<file path="src/rtl/msg_ram_pkg.sv">
// Shared definitions for the message RAM arbiter: ownership state encoding,
// default RAM geometry and owner constants.
package msg_ram_pkg;
  localparam int DEF_ADDR_W   = 10;
  localparam int DEF_DATA_W   = 8;
  localparam int DEF_ERRCNT_W = 8;

  typedef enum logic [1:0] {
    ST_HOST_OWN = 2'd0,
    ST_DRAIN    = 2'd1,
    ST_GEN_OWN  = 2'd2,
    ST_RELEASE  = 2'd3
  } arb_state_e;

  localparam logic OWNER_HOST = 1'b0;
  localparam logic OWNER_GEN  = 1'b1;
endpackage

</file>
<file path="src/rtl/msg_ram_arbiter_if.sv">
// Host, modulator and RAM-side signals of the message RAM arbiter.
// slave = arbiter view, master = requesters plus RAM view.
interface msg_ram_arbiter_if
  import msg_ram_pkg::*;
#(
  parameter int ADDR_W = DEF_ADDR_W,
  parameter int DATA_W = DEF_DATA_W
);
  logic              host_req;
  logic              host_we;
  logic [ADDR_W-1:0] host_addr;
  logic [DATA_W-1:0] host_wdata;
  logic              host_gnt;
  logic              host_err;
  logic              host_rvalid;
  logic [DATA_W-1:0] host_rdata;

  logic              gen_req;
  logic [ADDR_W-1:0] gen_addr;
  logic              gen_gnt;
  logic              gen_rvalid;
  logic [DATA_W-1:0] gen_rdata;

  logic [ADDR_W-1:0] ram_addr;
  logic              ram_we;
  logic [DATA_W-1:0] ram_wdata;
  logic [DATA_W-1:0] ram_rdata;

  modport slave (
    input  host_req, host_we, host_addr, host_wdata, gen_req, gen_addr, ram_rdata,
    output host_gnt, host_err, host_rvalid, host_rdata,
           gen_gnt, gen_rvalid, gen_rdata, ram_addr, ram_we, ram_wdata
  );

  modport master (
    output host_req, host_we, host_addr, host_wdata, gen_req, gen_addr, ram_rdata,
    input  host_gnt, host_err, host_rvalid, host_rdata,
           gen_gnt, gen_rvalid, gen_rdata, ram_addr, ram_we, ram_wdata
  );
endinterface

</file>
<file path="src/rtl/msg_ram_arbiter_sat_counter.sv">
// Saturating up-counter, increment 0..2 per cycle, synchronous clear wins.
module sat_counter #(
  parameter int W = 8
) (
  input  logic         clk,
  input  logic         reset,
  input  logic         clr,
  input  logic [1:0]   inc,
  output logic [W-1:0] count
);
  logic [W-1:0] cnt_q, cnt_d;
  logic [W:0]   sum;

  always_comb begin
    sum = {1'b0, cnt_q} + {{(W-1){1'b0}}, inc};
    if (clr)         cnt_d = '0;
    else if (sum[W]) cnt_d = '1;
    else             cnt_d = sum[W-1:0];
  end

  always_ff @(posedge clk or posedge reset) begin
    if (reset) cnt_q <= '0;
    else       cnt_q <= cnt_d;
  end

  assign count = cnt_q;
endmodule

</file>
<file path="src/rtl/msg_ram_arbiter.sv">
// Owns the single port of the message RAM, sharing it between the SPI host and
// the modulator through an ownership FSM with grant/err/rvalid handshakes.
module msg_ram_arbiter
  import msg_ram_pkg::*;
#(
  parameter int ADDR_W   = DEF_ADDR_W,
  parameter int DATA_W   = DEF_DATA_W,
  parameter int ERRCNT_W = DEF_ERRCNT_W
) (
  input  logic                clk,
  input  logic                reset,
  input  logic                tx_active,
  input  logic                err_clr,
  output logic                gen_owner,
  output logic [ERRCNT_W-1:0] err_count,
  msg_ram_arbiter_if.slave    bus
);
  arb_state_e        state_q, state_d;
  logic [ADDR_W-1:0] addr_q, addr_d;
  logic [DATA_W-1:0] wdata_q, wdata_d;
  logic              host_rv_q, host_rv_d;
  logic              gen_rv_q, gen_rv_d;
  logic              host_ok, gen_ok, host_rej, gen_rej;
  logic [1:0]        rej_cnt;

  always_ff @(posedge clk or posedge reset) begin
    if (reset) state_q <= ST_HOST_OWN;
    else       state_q <= state_d;
  end

  // DRAIN and RELEASE each last exactly one cycle so any in-flight read lands
  // before the other side can touch the port.
  always_comb begin
    state_d = state_q;
    case (state_q)
      ST_HOST_OWN: if (tx_active) state_d = ST_DRAIN;
      ST_DRAIN:    state_d = tx_active ? ST_GEN_OWN : ST_RELEASE;
      ST_GEN_OWN:  if (!tx_active) state_d = ST_RELEASE;
      ST_RELEASE:  state_d = ST_HOST_OWN;
      default:     state_d = ST_HOST_OWN;
    endcase
  end

  always_comb begin
    host_ok   = bus.host_req && (state_q == ST_HOST_OWN);
    gen_ok    = bus.gen_req  && (state_q == ST_GEN_OWN);
    host_rej  = bus.host_req && !host_ok;
    gen_rej   = bus.gen_req  && !gen_ok;
    rej_cnt   = {1'b0, host_rej} + {1'b0, gen_rej};
    host_rv_d = host_ok && !bus.host_we;
    gen_rv_d  = gen_ok;
    gen_owner = (state_q == ST_GEN_OWN) ? OWNER_GEN : OWNER_HOST;

    // RAM bus holds the last granted values while idle to avoid toggling.
    addr_d  = addr_q;
    wdata_d = wdata_q;
    if (host_ok) begin
      addr_d = bus.host_addr;
      if (bus.host_we) wdata_d = bus.host_wdata;
    end else if (gen_ok) begin
      addr_d = bus.gen_addr;
    end

    bus.ram_addr    = addr_d;
    bus.ram_wdata   = wdata_d;
    bus.ram_we      = host_ok && bus.host_we;
    bus.host_gnt    = host_ok;
    bus.host_err    = host_rej;
    bus.gen_gnt     = gen_ok;
    bus.host_rvalid = host_rv_q;
    bus.host_rdata  = host_rv_q ? bus.ram_rdata : '0;
    bus.gen_rvalid  = gen_rv_q;
    bus.gen_rdata   = gen_rv_q ? bus.ram_rdata : '0;
  end

  always_ff @(posedge clk or posedge reset) begin
    if (reset) begin
      addr_q    <= '0;
      wdata_q   <= '0;
      host_rv_q <= 1'b0;
      gen_rv_q  <= 1'b0;
    end else begin
      addr_q    <= addr_d;
      wdata_q   <= wdata_d;
      host_rv_q <= host_rv_d;
      gen_rv_q  <= gen_rv_d;
    end
  end

  sat_counter #(.W(ERRCNT_W)) u_err_cnt (
    .clk   (clk),
    .reset (reset),
    .clr   (err_clr),
    .inc   (rej_cnt),
    .count (err_count)
  );
endmodule

</file>
<file path="src/flat_wrapper.sv">
// flat-port wrapper written by rule: the top's interface ports become plain ports
module msg_ram_arbiter_flat import msg_ram_pkg::*;
#(
  parameter int ADDR_W   = DEF_ADDR_W,
  parameter int DATA_W   = DEF_DATA_W,
  parameter int ERRCNT_W = DEF_ERRCNT_W
)
  (clk, reset, tx_active, err_clr, gen_owner, err_count, bus_host_req, bus_host_we, bus_host_addr, bus_host_wdata, bus_gen_req, bus_gen_addr, bus_ram_rdata, bus_host_gnt, bus_host_err, bus_host_rvalid, bus_host_rdata, bus_gen_gnt, bus_gen_rvalid, bus_gen_rdata, bus_ram_addr, bus_ram_we, bus_ram_wdata);
  msg_ram_arbiter_if #(.ADDR_W(ADDR_W), .DATA_W(DATA_W)) bus_i ();
  input  logic clk;
  input  logic reset;
  input  logic tx_active;
  input  logic err_clr;
  output logic gen_owner;
  output logic [ERRCNT_W-1:0] err_count;
  input wire logic [$bits(bus_i.host_req)-1:0] bus_host_req;
  input wire logic [$bits(bus_i.host_we)-1:0] bus_host_we;
  input wire logic [$bits(bus_i.host_addr)-1:0] bus_host_addr;
  input wire logic [$bits(bus_i.host_wdata)-1:0] bus_host_wdata;
  input wire logic [$bits(bus_i.gen_req)-1:0] bus_gen_req;
  input wire logic [$bits(bus_i.gen_addr)-1:0] bus_gen_addr;
  input wire logic [$bits(bus_i.ram_rdata)-1:0] bus_ram_rdata;
  output wire logic [$bits(bus_i.host_gnt)-1:0] bus_host_gnt;
  output wire logic [$bits(bus_i.host_err)-1:0] bus_host_err;
  output wire logic [$bits(bus_i.host_rvalid)-1:0] bus_host_rvalid;
  output wire logic [$bits(bus_i.host_rdata)-1:0] bus_host_rdata;
  output wire logic [$bits(bus_i.gen_gnt)-1:0] bus_gen_gnt;
  output wire logic [$bits(bus_i.gen_rvalid)-1:0] bus_gen_rvalid;
  output wire logic [$bits(bus_i.gen_rdata)-1:0] bus_gen_rdata;
  output wire logic [$bits(bus_i.ram_addr)-1:0] bus_ram_addr;
  output wire logic [$bits(bus_i.ram_we)-1:0] bus_ram_we;
  output wire logic [$bits(bus_i.ram_wdata)-1:0] bus_ram_wdata;
  assign bus_i.host_req = bus_host_req;
  assign bus_i.host_we = bus_host_we;
  assign bus_i.host_addr = bus_host_addr;
  assign bus_i.host_wdata = bus_host_wdata;
  assign bus_i.gen_req = bus_gen_req;
  assign bus_i.gen_addr = bus_gen_addr;
  assign bus_i.ram_rdata = bus_ram_rdata;
  assign bus_host_gnt = bus_i.host_gnt;
  assign bus_host_err = bus_i.host_err;
  assign bus_host_rvalid = bus_i.host_rvalid;
  assign bus_host_rdata = bus_i.host_rdata;
  assign bus_gen_gnt = bus_i.gen_gnt;
  assign bus_gen_rvalid = bus_i.gen_rvalid;
  assign bus_gen_rdata = bus_i.gen_rdata;
  assign bus_ram_addr = bus_i.ram_addr;
  assign bus_ram_we = bus_i.ram_we;
  assign bus_ram_wdata = bus_i.ram_wdata;
  msg_ram_arbiter #(.ADDR_W(ADDR_W), .DATA_W(DATA_W), .ERRCNT_W(ERRCNT_W)) u_core (.clk(clk), .reset(reset), .tx_active(tx_active), .err_clr(err_clr), .gen_owner(gen_owner), .err_count(err_count), .bus(bus_i));
endmodule
</file>
<file path="config.mk">
export PLATFORM = ihp-sg13g2
export DESIGN_NAME = msg_ram_arbiter_flat
export DESIGN_NICKNAME = d
export VERILOG_FILES = /design/src/rtl/msg_ram_pkg.sv /design/src/rtl/msg_ram_arbiter_if.sv /design/src/rtl/msg_ram_arbiter_sat_counter.sv /design/src/rtl/msg_ram_arbiter.sv /design/src/flat_wrapper.sv
export SDC_FILE = /design/constraint.sdc
export NUM_CORES = 1
export LEC_CHECK = 0
export BUFFER_PORTS_ARGS = -buffer_cell sg13g2_buf_2
export CAP_MARGIN = 20
export CORE_UTILIZATION = 46
export CTS_CLUSTER_SIZE = 7
export DETAILED_ROUTE_END_ITERATION = 7
export GPL_ROUTABILITY_DRIVEN = 0
export GPL_TIMING_DRIVEN = 0
export PLACE_DENSITY = 0.82
export SLEW_MARGIN = 40
export SYNTH_ARGS = -nofsm -noshare
export SYNTH_HDL_FRONTEND = slang
export SYNTH_SLANG_ARGS = --single-unit
export TNS_END_PERCENT = 100
</file>
<file path="constraint.sdc">
create_clock -name clk -period 1.47 [get_ports clk]
set_clock_uncertainty 0.1 [all_clocks]
set_input_delay 0.294 -clock clk [delete_from_list [all_inputs] [get_ports clk]]
set_output_delay 0.294 -clock clk [all_outputs]
set_load 0.05 [all_outputs]
</file>
# Word-level counts from Yosys, hierarchy flattened
# Cells that the tools add are included.
# W data, S select, Z words.
dict set report op_classes {
  add_sub_neg 2
  eq_ne 5
  mux 13
  reduce_logical 11
}
# op count
set op_table {}
lappend op_table {{$mux W8} 6}
lappend op_table {{$mux W10} 2}
lappend op_table {{$add A8 B2 Y9} 1}
lappend op_table {{$pmux W2 S4} 1}
lappend op_table {{$logic_and A1 B1 Y1} 6}
lappend op_table {{$eq A2 B2 Y1 const B} 2}
lappend op_table {{$mux W2} 2}
lappend op_table {{$ne A2 B2 Y1 const B} 2}
lappend op_table {{$logic_not A1 Y1} 3}
lappend op_table {{$add A1 B1 Y2} 1}
lappend op_table {{$eq A2 B1 Y1 const B} 1}
lappend op_table {{$logic_not A2 Y1} 1}
lappend op_table {{$mux W1} 2}
lappend op_table {{$reduce_and A2 Y1} 1}
dict set report word_totals {
  register_bits 30
  input_bits 43
  output_inout_bits 49
  wordCells 37
}

# Logic depth before layout (Yosys ltp)
# Gate-level depths: netlist of the first run.
dict set report depth {
  word_depth 8
  ltp_mapped 6
}

# Hierarchy
# From an unflattened synthesis of the first run, not the netlist that was laid out.
dict set report unflattened {
  cells_unflattened 139
  hier_area_um2 2743.3
}
# mod n_inst cells_per_inst area_each_um2 seq_area_each_um2
set modules_own_cells {}
lappend modules_own_cells {msg_ram_arbiter 1 88 1941.4 1077.8}
lappend modules_own_cells {sat_counter 1 51 801.9 391.9}

# Worst setup path after synthesis of the first run
# No wires, ideal clock.
dict set report synth_timing {
  path_kind {reg-to-output}
  startpoint {register u_core.state_q[1]}
  endpoint {output bus_ram_addr[0]}
  t_arrival_ps 1395
  required_time_ps 1076
  slack_ps -319
  path_stages_with_launch 6
  n_path_buf 1
  path_cell_list {dfrbpq_1 -> nor2b_1 -> nand2_1 -> buf_1 -> mux2_1 -> mux2_1}
}
dict set report synth_between {
  elab_chain_cells 4
  word_cells_on_any_way 6
  cone_classes {1 x eq/ne; 2 x mux; 3 x reduce/logical}
}
# element line
set synth_rtl {}
lappend synth_rtl {{from (decl)} msg_ram_arbiter.sv:18} ;# arb_state_e state_q, state_d;
lappend synth_rtl {{from (signal assigned)} msg_ram_arbiter.sv:28} ;# else state_q <= state_d;
lappend synth_rtl {{$eq A2 B2 Y1} msg_ram_arbiter.sv:46} ;# gen_ok = bus.gen_req && (state_q == ST_GEN_OWN);
lappend synth_rtl {{$logic_and A1 B1 Y1} msg_ram_arbiter.sv:46}
lappend synth_rtl {{$mux W10} msg_ram_arbiter.sv:60} ;# end else if (gen_ok) begin
lappend synth_rtl {{$mux W10 *} msg_ram_arbiter.sv:57} ;# if (host_ok) begin
lappend synth_rtl {{to (decl)} flat_wrapper.sv:30} ;# output wire logic [$bits(bus_i.ram_addr)-1:0] bus_ram_addr;
# Every way passes the cells marked *; elsewhere a longest branch is shown, timed or not.

# Worst setup path in the final report of the first run
dict set report layout_timing {
  startpoint {register u_core.state_q[1]}
  endpoint {output bus_ram_addr[8]}
}
# Same word-level chain as after synthesis.

==> impl_metrics.prom, run 1 <==
# TYPE chip_impl_metric gauge
chip_impl_info{name="min_path_type",value="primary input to flop"} 1
chip_impl_metric{name="n_tap_cell",unit=""} 0
chip_impl_info{name="rsz_0062_raised_after_global_routing",value="true"} 1
chip_impl_metric{name="yosysSeqAreaShare",unit="%"} 54.7
chip_impl_metric{name="antenna_found_initial",unit=""} 0
chip_impl_metric{name="insertedDiodeCount",unit=""} 0
chip_impl_info{name="critical_path_sink_type",value="output pin"} 1
chip_impl_metric{name="worst_endpoint_required_time",unit="ns"} 1.08
chip_impl_metric{name="final-setup-viol-count",unit=""} 17
chip_impl_metric{name="syn_area",unit="µm²"} 2690
chip_impl_metric{name="port_buffers",unit=""} 90
chip_impl_metric{name="power",unit="mW"} 4.50
chip_impl_metric{name="final_core_util",unit="%"} 78.6
chip_impl_metric{name="ir_worst_vdd",unit="mV"} 2.63
chip_impl_metric{name="synth.top_cell.area_share",unit="%"} 54.7
chip_impl_metric{name="post_dp_cell_area",unit="µm²"} 3630
chip_impl_metric{name="die_area",unit="µm²"} 12400
chip_impl_metric{name="yosys.cell_types.count",unit=""} 22
chip_impl_metric{name="die_y",unit="µm"} 111
chip_impl_metric{name="areaGrowthSynthToFinish",unit="%"} 59.4
chip_impl_metric{name="fin_ws",unit="ns"} -0.126
chip_impl_info{name="worst_hold_path.endpoint",value="u_core.u_err_cnt.count[7]"} 1
chip_impl_metric{name="max_clock_freq",unit="MHz"} 627
chip_impl_info{name="tritoncts",value="built"} 1
chip_impl_metric{name="routed-via-count",unit=""} 1371
chip_impl_metric{name="hold-path-cell-count",unit=""} 2
chip_impl_metric{name="metal3_wirelength",unit="µm"} 2910
chip_impl_metric{name="ys_warn_count",unit=""} 1
chip_impl_metric{name="routedWlPerCell",unit="µm"} 28.1
chip_impl_metric{name="worst_slew_pin_slew",unit="ns"} 0.249
chip_impl_metric{name="post-route-drc-count",unit=""} 0
chip_impl_metric{name="timing.critical_path.arrival",unit="ns"} 1.20
chip_impl_info{name="critical_path.startpoint_type",value="flop"} 1
chip_impl_metric{name="reg2reg_setup_slack",unit="ns"} 0.16
chip_impl_metric{name="post_route_antenna_net_violation_count",unit=""} 0
chip_impl_metric{name="fin_crit_sh",unit="%"} 109
chip_impl_metric{name="buffers_from_clock_root_to_sink_at_most",unit=""} 2
chip_impl_info{name="violations_in_the_final_reports",value="setup timing"} 1
chip_impl_metric{name="initial_utilization",unit="%"} 49.3
chip_impl_metric{name="metal2Wirelength",unit="µm"} 4360
chip_impl_metric{name="initial_drt_markers",unit=""} 104
chip_impl_metric{name="final_nets",unit=""} 304
chip_impl_metric{name="maxCapViolations",unit=""} 0
chip_impl_metric{name="dp.cells",unit=""} 231
chip_impl_metric{name="synth_seq_cells",unit=""} 30
chip_impl_metric{name="netlist_instances",unit=""} 130
chip_impl_metric{name="layout_min_cycle_time",unit="ns"} 1.60
chip_impl_metric{name="path_clk_slew",unit="ns"} 0.04
chip_impl_metric{name="place_hpwl",unit="µm"} 5320
chip_impl_info{name="worst_reg2reg_path_endpoint",value="u_core.u_err_cnt.count[6]"} 1
chip_impl_metric{name="cp_max_fo",unit=""} 8
chip_impl_metric{name="share_of_cells_above_drive_strength_1",unit="%"} 51.7
chip_impl_metric{name="finalHoldWorstSlack",unit="ns"} 0.0852
chip_impl_info{name="clock_tree.root_cell",value="sg13g2_buf_4"} 1
chip_impl_info{name="timing.rr.start",value="u_core.state_q[1]"} 1
chip_impl_metric{name="dr.pass1.iters",unit=""} 4
chip_impl_metric{name="first_global_vias",unit=""} 1434
chip_impl_metric{name="static-leakage-power",unit="nW"} 115
chip_impl_metric{name="cts_made_buffers",unit=""} 9
chip_impl_metric{name="worstRegToRegCells",unit=""} 8
chip_impl_metric{name="dp_worst_setup_slack",unit="ns"} -0.163
chip_impl_metric{name="timing_max_transition_violations_final",unit=""} 0
chip_impl_metric{name="grt_max_degree",unit=""} 9
chip_impl_metric{name="synth.net_count",unit=""} 173
chip_impl_info{name="status",value="finished, violations left"} 1
chip_impl_metric{name="pwr_cell_area",unit="nW/µm²"} 1050
chip_impl_metric{name="report.final.hold_viol_count",unit=""} 0
chip_impl_info{name="path_class",value="flop to output pin"} 1
chip_impl_metric{name="slew_headroom",unit="%"} 90.1
chip_impl_metric{name="wl",unit="µm"} 7340
chip_impl_metric{name="i_o_pins",unit=""} 92
chip_impl_metric{name="grt.total_usage",unit="%"} 8.28
chip_impl_metric{name="fp-row-count",unit=""} 19
chip_impl_metric{name="placeableCoreArea",unit="µm²"} 5450
chip_impl_metric{name="globalRoute.totalOverflow",unit=""} 0
chip_impl_metric{name="clock_latency",unit="ns"} 0.22
chip_impl_metric{name="numClockSinks",unit=""} 30
chip_impl_info{name="yosys.area.top_type",value="sg13g2_dfrbpq_1"} 1
chip_impl_metric{name="routed_metal4_length",unit="µm"} 63
chip_impl_metric{name="die_x",unit="µm"} 111
chip_impl_info{name="route.top_layer_used",value="Metal4"} 1
chip_impl_info{name="timing.hold.worst.start",value="err_clr"} 1
chip_impl_metric{name="global_route_wire_length_before_repair",unit="µm"} 10700
chip_impl_metric{name="setup-tns-final",unit="ns"} -1.30
chip_impl_metric{name="postSynthAreaPerCell",unit="µm²"} 20.7
chip_impl_metric{name="final_area",unit="µm²"} 4280
chip_impl_info{name="synth.top_cells.by_area",value="sg13g2_dfrbpq_1, sg13g2_mux2_1, sg13g2_and2_1"} 1
chip_impl_metric{name="htree_levels",unit=""} 3
chip_impl_metric{name="final_cells",unit=""} 261
chip_impl_metric{name="pins_over_their_fanout_limit",unit=""} 0
chip_impl_metric{name="via_count_normalized_by_instance_count",unit=""} 5.25
-- worst max-delay path: stages (launching register included) --
cell	delay [ns]
sg13g2_dfrbpq_2	0.20
sg13g2_nor2b_2	0.13
sg13g2_nand2_2	0.08
sg13g2_buf_8	0.09
sg13g2_buf_16	0.08
sg13g2_mux2_1	0.13
sg13g2_mux2_2	0.16
sg13g2_buf_8	0.10
-- sequential cells by signal (all words and copies together) (netlist names) --
signal,count
u_core.bus.host_rvalid,1
u_core.addr_q,10
u_core.bus.gen_rvalid,1
u_core.u_err_cnt.count,8
u_core.state_q,2
u_core.wdata_q,8
-- timing repair --
action | CTS | global route
setup buffers | 10 | 10
resized for setup | 49 | 5
pin swaps | 3 | 1
hold buffers | 0 | 0
setup endpoints to repair | 20 | 20
-- kinds of logic after synthesis --
group / Yosys count / share of synthesized area [%]
AND/OR/NAND/NOR: 44 / 15.1
flip-flops: 30 / 54.7
multiplexers: 29 / 19.6
AO/OA/AOI/OAI: 10 / 3.58
buffers and inverters: 9 / 2.70
XOR/XNOR: 8 / 4.32
-- power by group --
| group | internal (mW) | switching, mW | total (mW) |
|---|---|---|---|
| Sequential | 1.54 | 0.0893 | 1.63 |
| Combinational | 1.20 | 1.26 | 2.46 |
| Clock | 0.227 | 0.191 | 0.418 |
-- synth_stat cells --
master and count:
sg13g2_nand4_1 1, sg13g2_a221oi_1 1, sg13g2_nor3_2 1, sg13g2_buf_8 1, sg13g2_or2_1 1, sg13g2_o21ai_1 6, sg13g2_xor2_1 3, sg13g2_nor3_1 1
sg13g2_a21oi_1 3, sg13g2_buf_1 3, sg13g2_and3_1 1, sg13g2_and2_1 18, sg13g2_dfrbpq_1 30, sg13g2_or4_2 1, sg13g2_inv_1 5, sg13g2_nor2_1 6
sg13g2_and4_1 1, sg13g2_nor2b_1 6, sg13g2_nand2_1 6, sg13g2_nor2_2 1, sg13g2_mux2_1 29, sg13g2_xnor2_1 5
-- worst max path at each step --
stage,slack [ns],to,startpoint
after floorplan,0.009,bus_ram_addr[0],u_core.state_q[1]
after global placement,-0.07,bus_ram_wdata[6],bus_host_req
after detailed placement,-0.16,bus_ram_wdata[5],bus_host_req
after CTS,-0.08,bus_ram_addr[3],u_core.state_q[1]
final,-0.13,bus_ram_addr[8],u_core.state_q[1]
after global routing,-0.21,bus_ram_addr[8],u_core.state_q[1]
-- layer usage --
metal / vias up / global-route usage [%]
Metal5: - / 0
Metal4: 0 / 0
Metal3: 12 / 11.8
Metal2: 636 / 22.7
Metal1: 723 / -
-- layout by cell type (no fill, tap or decap), types with 5 or more instances in the layout --
cell type / count
sg13g2_and2_1: 18
sg13g2_o21ai_1: 6
sg13g2_buf_4: 11
sg13g2_mux2_1: 12
sg13g2_inv_1: 6
sg13g2_buf_8: 22
sg13g2_nor2b_1: 5
sg13g2_xnor2_1: 5
sg13g2_buf_2: 73
sg13g2_mux2_2: 17
sg13g2_buf_1: 26
sg13g2_dfrbpq_1: 28
sg13g2_nor2_1: 5
-- final cells by class --
class,count,area (µm²)
clock inverters,2,10.9
inverters,5,29.0
repair buffers,121,1390
plain buffers,3,56.2
clock buffers,9,131
fillers,233,1170
multi-input cells,91,1190
flip-flops and latches,30,1470
Note: power is estimated with default switching activity, not from simulation.
==> run 2, diff against run 1 <==
==> constraint.sdc (replaced) <==
create_clock -name clk -period 1.5 [get_ports clk]
set_clock_uncertainty 0.1 [all_clocks]
set_input_delay 0.3 -clock clk [delete_from_list [all_inputs] [get_ports clk]]
set_output_delay 0.3 -clock clk [all_outputs]
set_load 0.05 [all_outputs]
==> run 2 against run 1 <==
Compared with the run above: the flow still finishes with violations (setup timing); cell count stayed put; register-to-register slack improved by 0.04 ns; global-route usage shrank 0.39 points; flip-flop and latch count is the same; worst setup slack better by 0.060 ns; critical path depth did not move; final area increased by 0.21%; worst hold slack better by 0.0075 ns; sequential share of layout area down 0.073 points; wire length decreased by 2.8%; largest power group unchanged.
==> impl_metrics.prom, run 2 (synthesis results as in run 1) <==
# TYPE chip_impl_metric gauge
chip_impl_metric{name="pins_over_their_fanout_limit",unit=""} 0
chip_impl_metric{name="ir_worst_vdd",unit="mV"} 10.6
chip_impl_info{name="registers.top_by_ff_count",value="u_core.addr_q"} 1
chip_impl_info{name="critical_path_sink_type",value="output pin"} 1
chip_impl_metric{name="power",unit="mW"} 4.40
chip_impl_metric{name="final_area",unit="µm²"} 4290
chip_impl_metric{name="slew_headroom",unit="%"} 90.6
chip_impl_metric{name="worst_slew_pin_slew",unit="ns"} 0.236
chip_impl_metric{name="fp-row-count",unit=""} 19
chip_impl_metric{name="timing.critical_path.arrival",unit="ns"} 1.17
chip_impl_info{name="clock_tree.root_cell",value="sg13g2_buf_4"} 1
chip_impl_metric{name="timing_max_transition_violations_final",unit=""} 0
chip_impl_metric{name="areaGrowthSynthToFinish",unit="%"} 59.7
chip_impl_metric{name="cts_made_buffers",unit=""} 9
chip_impl_metric{name="i_o_pins",unit=""} 92
chip_impl_metric{name="placeableCoreArea",unit="µm²"} 5450
chip_impl_info{name="critPathCapture",value="bus_ram_addr[4]"} 1
chip_impl_metric{name="layout_min_cycle_time",unit="ns"} 1.57
chip_impl_info{name="critPathLaunch",value="u_core.state_q[1]"} 1
chip_impl_metric{name="fill_cells",unit=""} 218
chip_impl_metric{name="die_area",unit="µm²"} 12400
chip_impl_metric{name="routed-via-count",unit=""} 1388
chip_impl_metric{name="wl",unit="µm"} 7130
chip_impl_metric{name="die_x",unit="µm"} 111
chip_impl_metric{name="place_hpwl",unit="µm"} 5400
chip_impl_metric{name="port_buffers",unit=""} 90
chip_impl_info{name="layout_commonest_cell",value="sg13g2_buf_2"} 1
chip_impl_metric{name="worstRegToRegCells",unit=""} 7
chip_impl_metric{name="routed_metal4_length",unit="µm"} 80
chip_impl_metric{name="initial_drt_markers",unit=""} 68
chip_impl_info{name="critical_path.startpoint_type",value="flop"} 1
chip_impl_metric{name="finalHoldWorstSlack",unit="ns"} 0.0927
chip_impl_metric{name="global_route_wire_length_before_repair",unit="µm"} 10100
chip_impl_info{name="rsz_0062_raised_after_global_routing",value="true"} 1
chip_impl_metric{name="buffers_from_clock_root_to_sink_at_most",unit=""} 2
chip_impl_metric{name="n_tap_cell",unit=""} 0
chip_impl_metric{name="dp_worst_setup_slack",unit="ns"} -0.157
chip_impl_metric{name="insertedDiodeCount",unit=""} 0
chip_impl_metric{name="final-setup-viol-count",unit=""} 16
chip_impl_metric{name="routedWlPerCell",unit="µm"} 27.3
chip_impl_metric{name="dr.pass1.iters",unit=""} 4
chip_impl_metric{name="first_global_vias",unit=""} 1389
chip_impl_metric{name="share_of_cells_above_drive_strength_1",unit="%"} 51.7
chip_impl_metric{name="max_clock_freq",unit="MHz"} 639
chip_impl_metric{name="reg2reg_setup_slack",unit="ns"} 0.20
chip_impl_metric{name="fin_ws",unit="ns"} -0.0659
chip_impl_info{name="path_class",value="flop to output pin"} 1
chip_impl_info{name="tritoncts",value="built"} 1
chip_impl_metric{name="cp_max_fo",unit=""} 8
chip_impl_info{name="worst_reg2reg_path_endpoint",value="u_core.u_err_cnt.count[4]"} 1
chip_impl_metric{name="via_count_normalized_by_instance_count",unit=""} 5.32
chip_impl_info{name="violations_in_the_final_reports",value="setup timing"} 1
chip_impl_metric{name="numClockSinks",unit=""} 30
chip_impl_metric{name="maxCapViolations",unit=""} 0
chip_impl_metric{name="htree_levels",unit=""} 3
chip_impl_metric{name="die_y",unit="µm"} 111
chip_impl_metric{name="fin_crit_sh",unit="%"} 104
chip_impl_metric{name="post_dp_cell_area",unit="µm²"} 3630
chip_impl_metric{name="path_clk_slew",unit="ns"} 0.04
chip_impl_info{name="status",value="finished, violations left"} 1
chip_impl_metric{name="clock_latency",unit="ns"} 0.22
chip_impl_info{name="min_path_type",value="primary input to flop"} 1
chip_impl_metric{name="grt_max_degree",unit=""} 9
chip_impl_metric{name="final_nets",unit=""} 304
chip_impl_metric{name="worst_endpoint_required_time",unit="ns"} 1.10
chip_impl_metric{name="report.final.hold_viol_count",unit=""} 0
chip_impl_metric{name="metal2Wirelength",unit="µm"} 4090
chip_impl_metric{name="initial_utilization",unit="%"} 49.3
chip_impl_info{name="final_cell_mix",value="sg13g2_buf_2, sg13g2_dfrbpq_1, sg13g2_buf_1, sg13g2_buf_8, sg13g2_and2_1"} 1
chip_impl_metric{name="grt.total_usage",unit="%"} 7.88
chip_impl_metric{name="antenna_found_initial",unit=""} 0
chip_impl_info{name="timing.rr.start",value="u_core.state_q[1]"} 1
chip_impl_metric{name="largest_reg_flops",unit=""} 10
chip_impl_metric{name="metal3_wirelength",unit="µm"} 2970
chip_impl_metric{name="static-leakage-power",unit="nW"} 116
chip_impl_metric{name="globalRoute.totalOverflow",unit=""} 0
chip_impl_metric{name="post-route-drc-count",unit=""} 0
chip_impl_metric{name="pwr_cell_area",unit="nW/µm²"} 1030
chip_impl_metric{name="post_route_antenna_net_violation_count",unit=""} 0
run 2: critical path, cell delays in order (launching register included):
cell	delay, ns
sg13g2_dfrbpq_2	0.20
sg13g2_nor2b_2	0.12
sg13g2_nand2_2	0.08
sg13g2_buf_8	0.09
sg13g2_buf_16	0.08
sg13g2_mux2_1	0.12
sg13g2_mux2_2	0.15
sg13g2_buf_8	0.10
run 2: where the power goes:
part | switching (mW) | internal (mW)
sequential | 0.0812 | 1.51
combinational | 1.21 | 1.19
clock | 0.189 | 0.223
run 2: how the worst min path moves through the flow:
| stage | start | end | slack [ns] | cells after the start |
|---|---|---|---|---|
| 3_3_place_gp | u_core.u_err_cnt.count[7] | u_core.u_err_cnt.count[7] | 0.20 | 2 |
| 2_1_floorplan | u_core.state_q[1] | u_core.state_q[1] | 0.21 | 1 |
| 5_1_grt | err_clr | u_core.u_err_cnt.count[7] | 0.07 | 2 |
| 6_report | err_clr | u_core.u_err_cnt.count[7] | 0.09 | 2 |
| 4_1_cts | err_clr | u_core.u_err_cnt.count[7] | 0.08 | 2 |
| 3_5_place_dp | u_core.u_err_cnt.count[7] | u_core.u_err_cnt.count[7] | 0.20 | 2 |
run 2: metrics by stage:
stage               util [%]  instances  TNS [ns]
finish                  78.7        261    -0.578
global route            78.7        261     -1.99
CTS                     75.3        251    -0.390
detailed placement      66.6        231     -1.94
global placement        65.1        220    -0.587
floorplan                  -        130         0
run 2: cell type report:
type | instances | area, µm² | share of cell area (%)
flip-flops and latches | 30 | 1470 | 34.3
repair buffers | 121 | 1400 | 32.6
multi-input cells | 91 | 1190 | 27.8
clock buffers | 9 | 131 | 3.05
plain buffers | 3 | 56.2 | 1.31
inverters | 5 | 29.0 | 0.677
clock inverters | 2 | 10.9 | 0.254
run 2: repair_timing:
item,CTS,global route
hold buffers,0,0
resized for setup,43,13
setup buffers,11,10
pin swaps,2,4
setup endpoints to repair,20,25
run 2: routing by layer:
metal / vias to the layer above / share of wire [%] / global-route usage [%]
Metal1: 723 / - / -
Metal2: 641 / 57 / 21.5
Metal3: 24 / 42 / 11.4
Metal4: 0 / 1.1 / 0
Metal5: - / 0 / 0
==> run 3, diff against run 2 <==
--- a/config.mk
+++ b/config.mk
@@ -12,6 +12,7 @@
 export DETAILED_ROUTE_END_ITERATION = 7
 export GPL_ROUTABILITY_DRIVEN = 0
 export GPL_TIMING_DRIVEN = 0
+export MAX_ROUTING_LAYER = Metal4
 export PLACE_DENSITY = 0.82
 export SLEW_MARGIN = 40
 export SYNTH_ARGS = -nofsm -noshare
==> run 3 against run 2 <==
Compared with the run above: the run still ends with setup timing unresolved; sequential power about the same; fmax about the same; total power down 0.11%; sequential share of layout area unchanged; core utilization unchanged; register-to-register slack about the same; die area unchanged; worst hold slack about the same; first-iteration DRC count up 18%; highest routed layer unchanged; largest cell class unchanged; via count down 0.86%; clock power about the same.
==> impl_metrics.prom, run 3 (synthesis results as in run 1) <==
# TYPE chip_impl_metric gauge
chip_impl_metric{name="dp_worst_setup_slack",unit="ns"} -0.157
chip_impl_metric{name="placeableCoreArea",unit="µm²"} 5450
chip_impl_info{name="critical_path_sink_type",value="output pin"} 1
chip_impl_metric{name="place_hpwl",unit="µm"} 5400
chip_impl_metric{name="largest_reg_flops",unit=""} 10
chip_impl_metric{name="global_route_wire_length_before_repair",unit="µm"} 10200
chip_impl_metric{name="multi_input_comb_area",unit="µm²"} 1190
chip_impl_metric{name="worstRegToRegCells",unit=""} 7
chip_impl_info{name="cpLargestDelayFamily",value="buffers and inverters"} 1
chip_impl_metric{name="maxCapViolations",unit=""} 0
chip_impl_metric{name="areaGrowthSynthToFinish",unit="%"} 59.7
chip_impl_metric{name="globalRoute.totalOverflow",unit=""} 0
chip_impl_info{name="violations_in_the_final_reports",value="setup timing"} 1
chip_impl_metric{name="cts_made_buffers",unit=""} 9
chip_impl_metric{name="antenna_found_initial",unit=""} 0
chip_impl_info{name="timing.hold.worst.start",value="err_clr"} 1
chip_impl_metric{name="setup-tns-final",unit="ns"} -0.557
chip_impl_metric{name="initial_utilization",unit="%"} 49.3
chip_impl_metric{name="wl",unit="µm"} 7130
chip_impl_metric{name="final_nets",unit=""} 304
chip_impl_metric{name="die_y",unit="µm"} 111
chip_impl_metric{name="clock_latency",unit="ns"} 0.22
chip_impl_metric{name="insertedDiodeCount",unit=""} 0
chip_impl_metric{name="routed-via-count",unit=""} 1376
chip_impl_metric{name="cp_max_fo",unit=""} 8
chip_impl_info{name="critPathLaunch",value="u_core.state_q[1]"} 1
chip_impl_metric{name="cp.depth",unit=""} 7
chip_impl_info{name="layout_commonest_cell",value="sg13g2_buf_2"} 1
chip_impl_metric{name="ir_worst_vdd",unit="mV"} 10.6
chip_impl_metric{name="worstPathBufferInverterCount",unit=""} 3
chip_impl_metric{name="die_area",unit="µm²"} 12400
chip_impl_metric{name="first_global_vias",unit=""} 1392
chip_impl_metric{name="dr.pass1.iters",unit=""} 4
chip_impl_metric{name="initial_drt_markers",unit=""} 80
chip_impl_info{name="tritoncts",value="built"} 1
chip_impl_info{name="crit_path_top_delay_cell",value="sg13g2_dfrbpq_2"} 1
chip_impl_metric{name="fill_cells",unit=""} 218
chip_impl_info{name="timing.rr.start",value="u_core.state_q[1]"} 1
chip_impl_metric{name="layout_min_cycle_time",unit="ns"} 1.57
chip_impl_metric{name="timing.critical_path.arrival",unit="ns"} 1.17
chip_impl_metric{name="worst_path_largest_cell_delay",unit="ns"} 0.20
chip_impl_metric{name="pins_over_their_fanout_limit",unit=""} 0
chip_impl_info{name="min_path_type",value="primary input to flop"} 1
chip_impl_metric{name="numClockSinks",unit=""} 30
chip_impl_metric{name="post_cts_hold_buffer_count",unit=""} 0
chip_impl_metric{name="i_o_pins",unit=""} 92
chip_impl_metric{name="fin_crit_sh",unit="%"} 104
chip_impl_metric{name="routedWlPerCell",unit="µm"} 27.3
chip_impl_metric{name="share_of_cells_above_drive_strength_1",unit="%"} 51.7
chip_impl_info{name="critical_path.startpoint_type",value="flop"} 1
chip_impl_metric{name="report.final.hold_viol_count",unit=""} 0
chip_impl_metric{name="grt.total_usage",unit="%"} 11.0
chip_impl_info{name="path_class",value="flop to output pin"} 1
chip_impl_metric{name="n_tap_cell",unit=""} 0
chip_impl_metric{name="via_count_normalized_by_instance_count",unit=""} 5.27
chip_impl_info{name="cp_cell_sequence",value="nor2b_2 > nand2_2 > buf_8 > buf_16 > mux2_1 > mux2_2 > buf_8"} 1
chip_impl_metric{name="static-leakage-power",unit="nW"} 116
chip_impl_info{name="final_cell_mix",value="sg13g2_buf_2, sg13g2_dfrbpq_1, sg13g2_buf_1, sg13g2_buf_8, sg13g2_and2_1"} 1
chip_impl_metric{name="fin_ws",unit="ns"} -0.0651
chip_impl_metric{name="path_clk_slew",unit="ns"} 0.04
chip_impl_metric{name="slew_headroom",unit="%"} 90.5
chip_impl_metric{name="worst_slew_pin_slew",unit="ns"} 0.239
chip_impl_metric{name="timing_max_transition_violations_final",unit=""} 0
chip_impl_metric{name="regArea",unit="µm²"} 1470
chip_impl_metric{name="htree_levels",unit=""} 3
chip_impl_info{name="rsz_0062_raised_after_global_routing",value="true"} 1
chip_impl_metric{name="hold-path-cell-count",unit=""} 2
chip_impl_metric{name="port_buffers",unit=""} 90
chip_impl_metric{name="grt_max_degree",unit=""} 9
chip_impl_info{name="registers.top_by_ff_count",value="u_core.addr_q"} 1
chip_impl_metric{name="post-route-drc-count",unit=""} 0
chip_impl_metric{name="final-setup-viol-count",unit=""} 16
chip_impl_info{name="cell_type_with_the_highest_occurrence_count_on_the_critical_path",value="sg13g2_buf_8"} 1
chip_impl_info{name="status",value="finished, violations left"} 1
chip_impl_metric{name="die_x",unit="µm"} 111
chip_impl_info{name="clock_tree.root_cell",value="sg13g2_buf_4"} 1
chip_impl_metric{name="post_route_antenna_net_violation_count",unit=""} 0
chip_impl_metric{name="buffers_from_clock_root_to_sink_at_most",unit=""} 2
chip_impl_metric{name="pwr_cell_area",unit="nW/µm²"} 1030
chip_impl_metric{name="fp-row-count",unit=""} 19
chip_impl_metric{name="worst_endpoint_required_time",unit="ns"} 1.10
chip_impl_metric{name="max_clock_freq",unit="MHz"} 639
run 3: worst paths after layout:
path                                                  end  slack (ns)
worst max-delay path                      bus_ram_addr[4]       -0.07
worst min-delay path            u_core.u_err_cnt.count[7]        0.09
worst max register to register  u_core.u_err_cnt.count[4]        0.21
worst min register to register  u_core.u_err_cnt.count[7]        0.21
max in group asynchronous               u_core.wdata_q[1]        0.45
min in group asynchronous               u_core.wdata_q[7]        0.30
run 3: power breakdown:
group          internal, mW  switching (mW)
logic                  1.19            1.21
clock network         0.223           0.186
registers              1.51          0.0808
total                  2.92            1.48
run 3: repair_timing:
| item | 4_1_cts | 5_1_grt |
|---|---|---|
| hold endpoints to repair | 0 | 0 |
| gates resized for setup | 43 | 13 |
| endpoints found under the setup margin | 20 | 25 |
| setup buffers | 11 | 10 |
| cloned | 0 | 0 |
| pin swaps | 2 | 4 |
run 3: final cells by class:
| cell class | count | area share, % |
|---|---|---|
| Sequential cell | 30 | 34.3 |
| Buffer | 3 | 1.31 |
| Inverter | 5 | 0.677 |
| Multi-Input combinational cell | 91 | 27.8 |
| Clock inverter | 2 | 0.254 |
| Timing Repair Buffer | 121 | 32.6 |
| Clock buffer | 9 | 3.05 |
run 3: per-layer routing:
metal	global-route usage [%]	wire length (µm)	vias to the layer above
Metal1	-	-	726
Metal3	11.4	2930	34
Metal2	21.6	4090	616
Metal4	0	107	0
Metal5	-	0	-
run 3: metrics by stage:
step / hold WS (ns) / util (%) / power (mW) / area, µm² / cells
after floorplan: 0.205 / - / 2.87 / 2730 / 130
after global placement: 0.201 / 65.1 / 3.30 / 3550 / 220
after detailed placement: 0.199 / 66.6 / 3.35 / 3630 / 231
after CTS: 0.0839 / 75.3 / 4.18 / 4100 / 251
after global routing: 0.0713 / 78.7 / 4.58 / 4290 / 261
final: 0.0929 / 78.7 / 4.40 / 4290 / 261
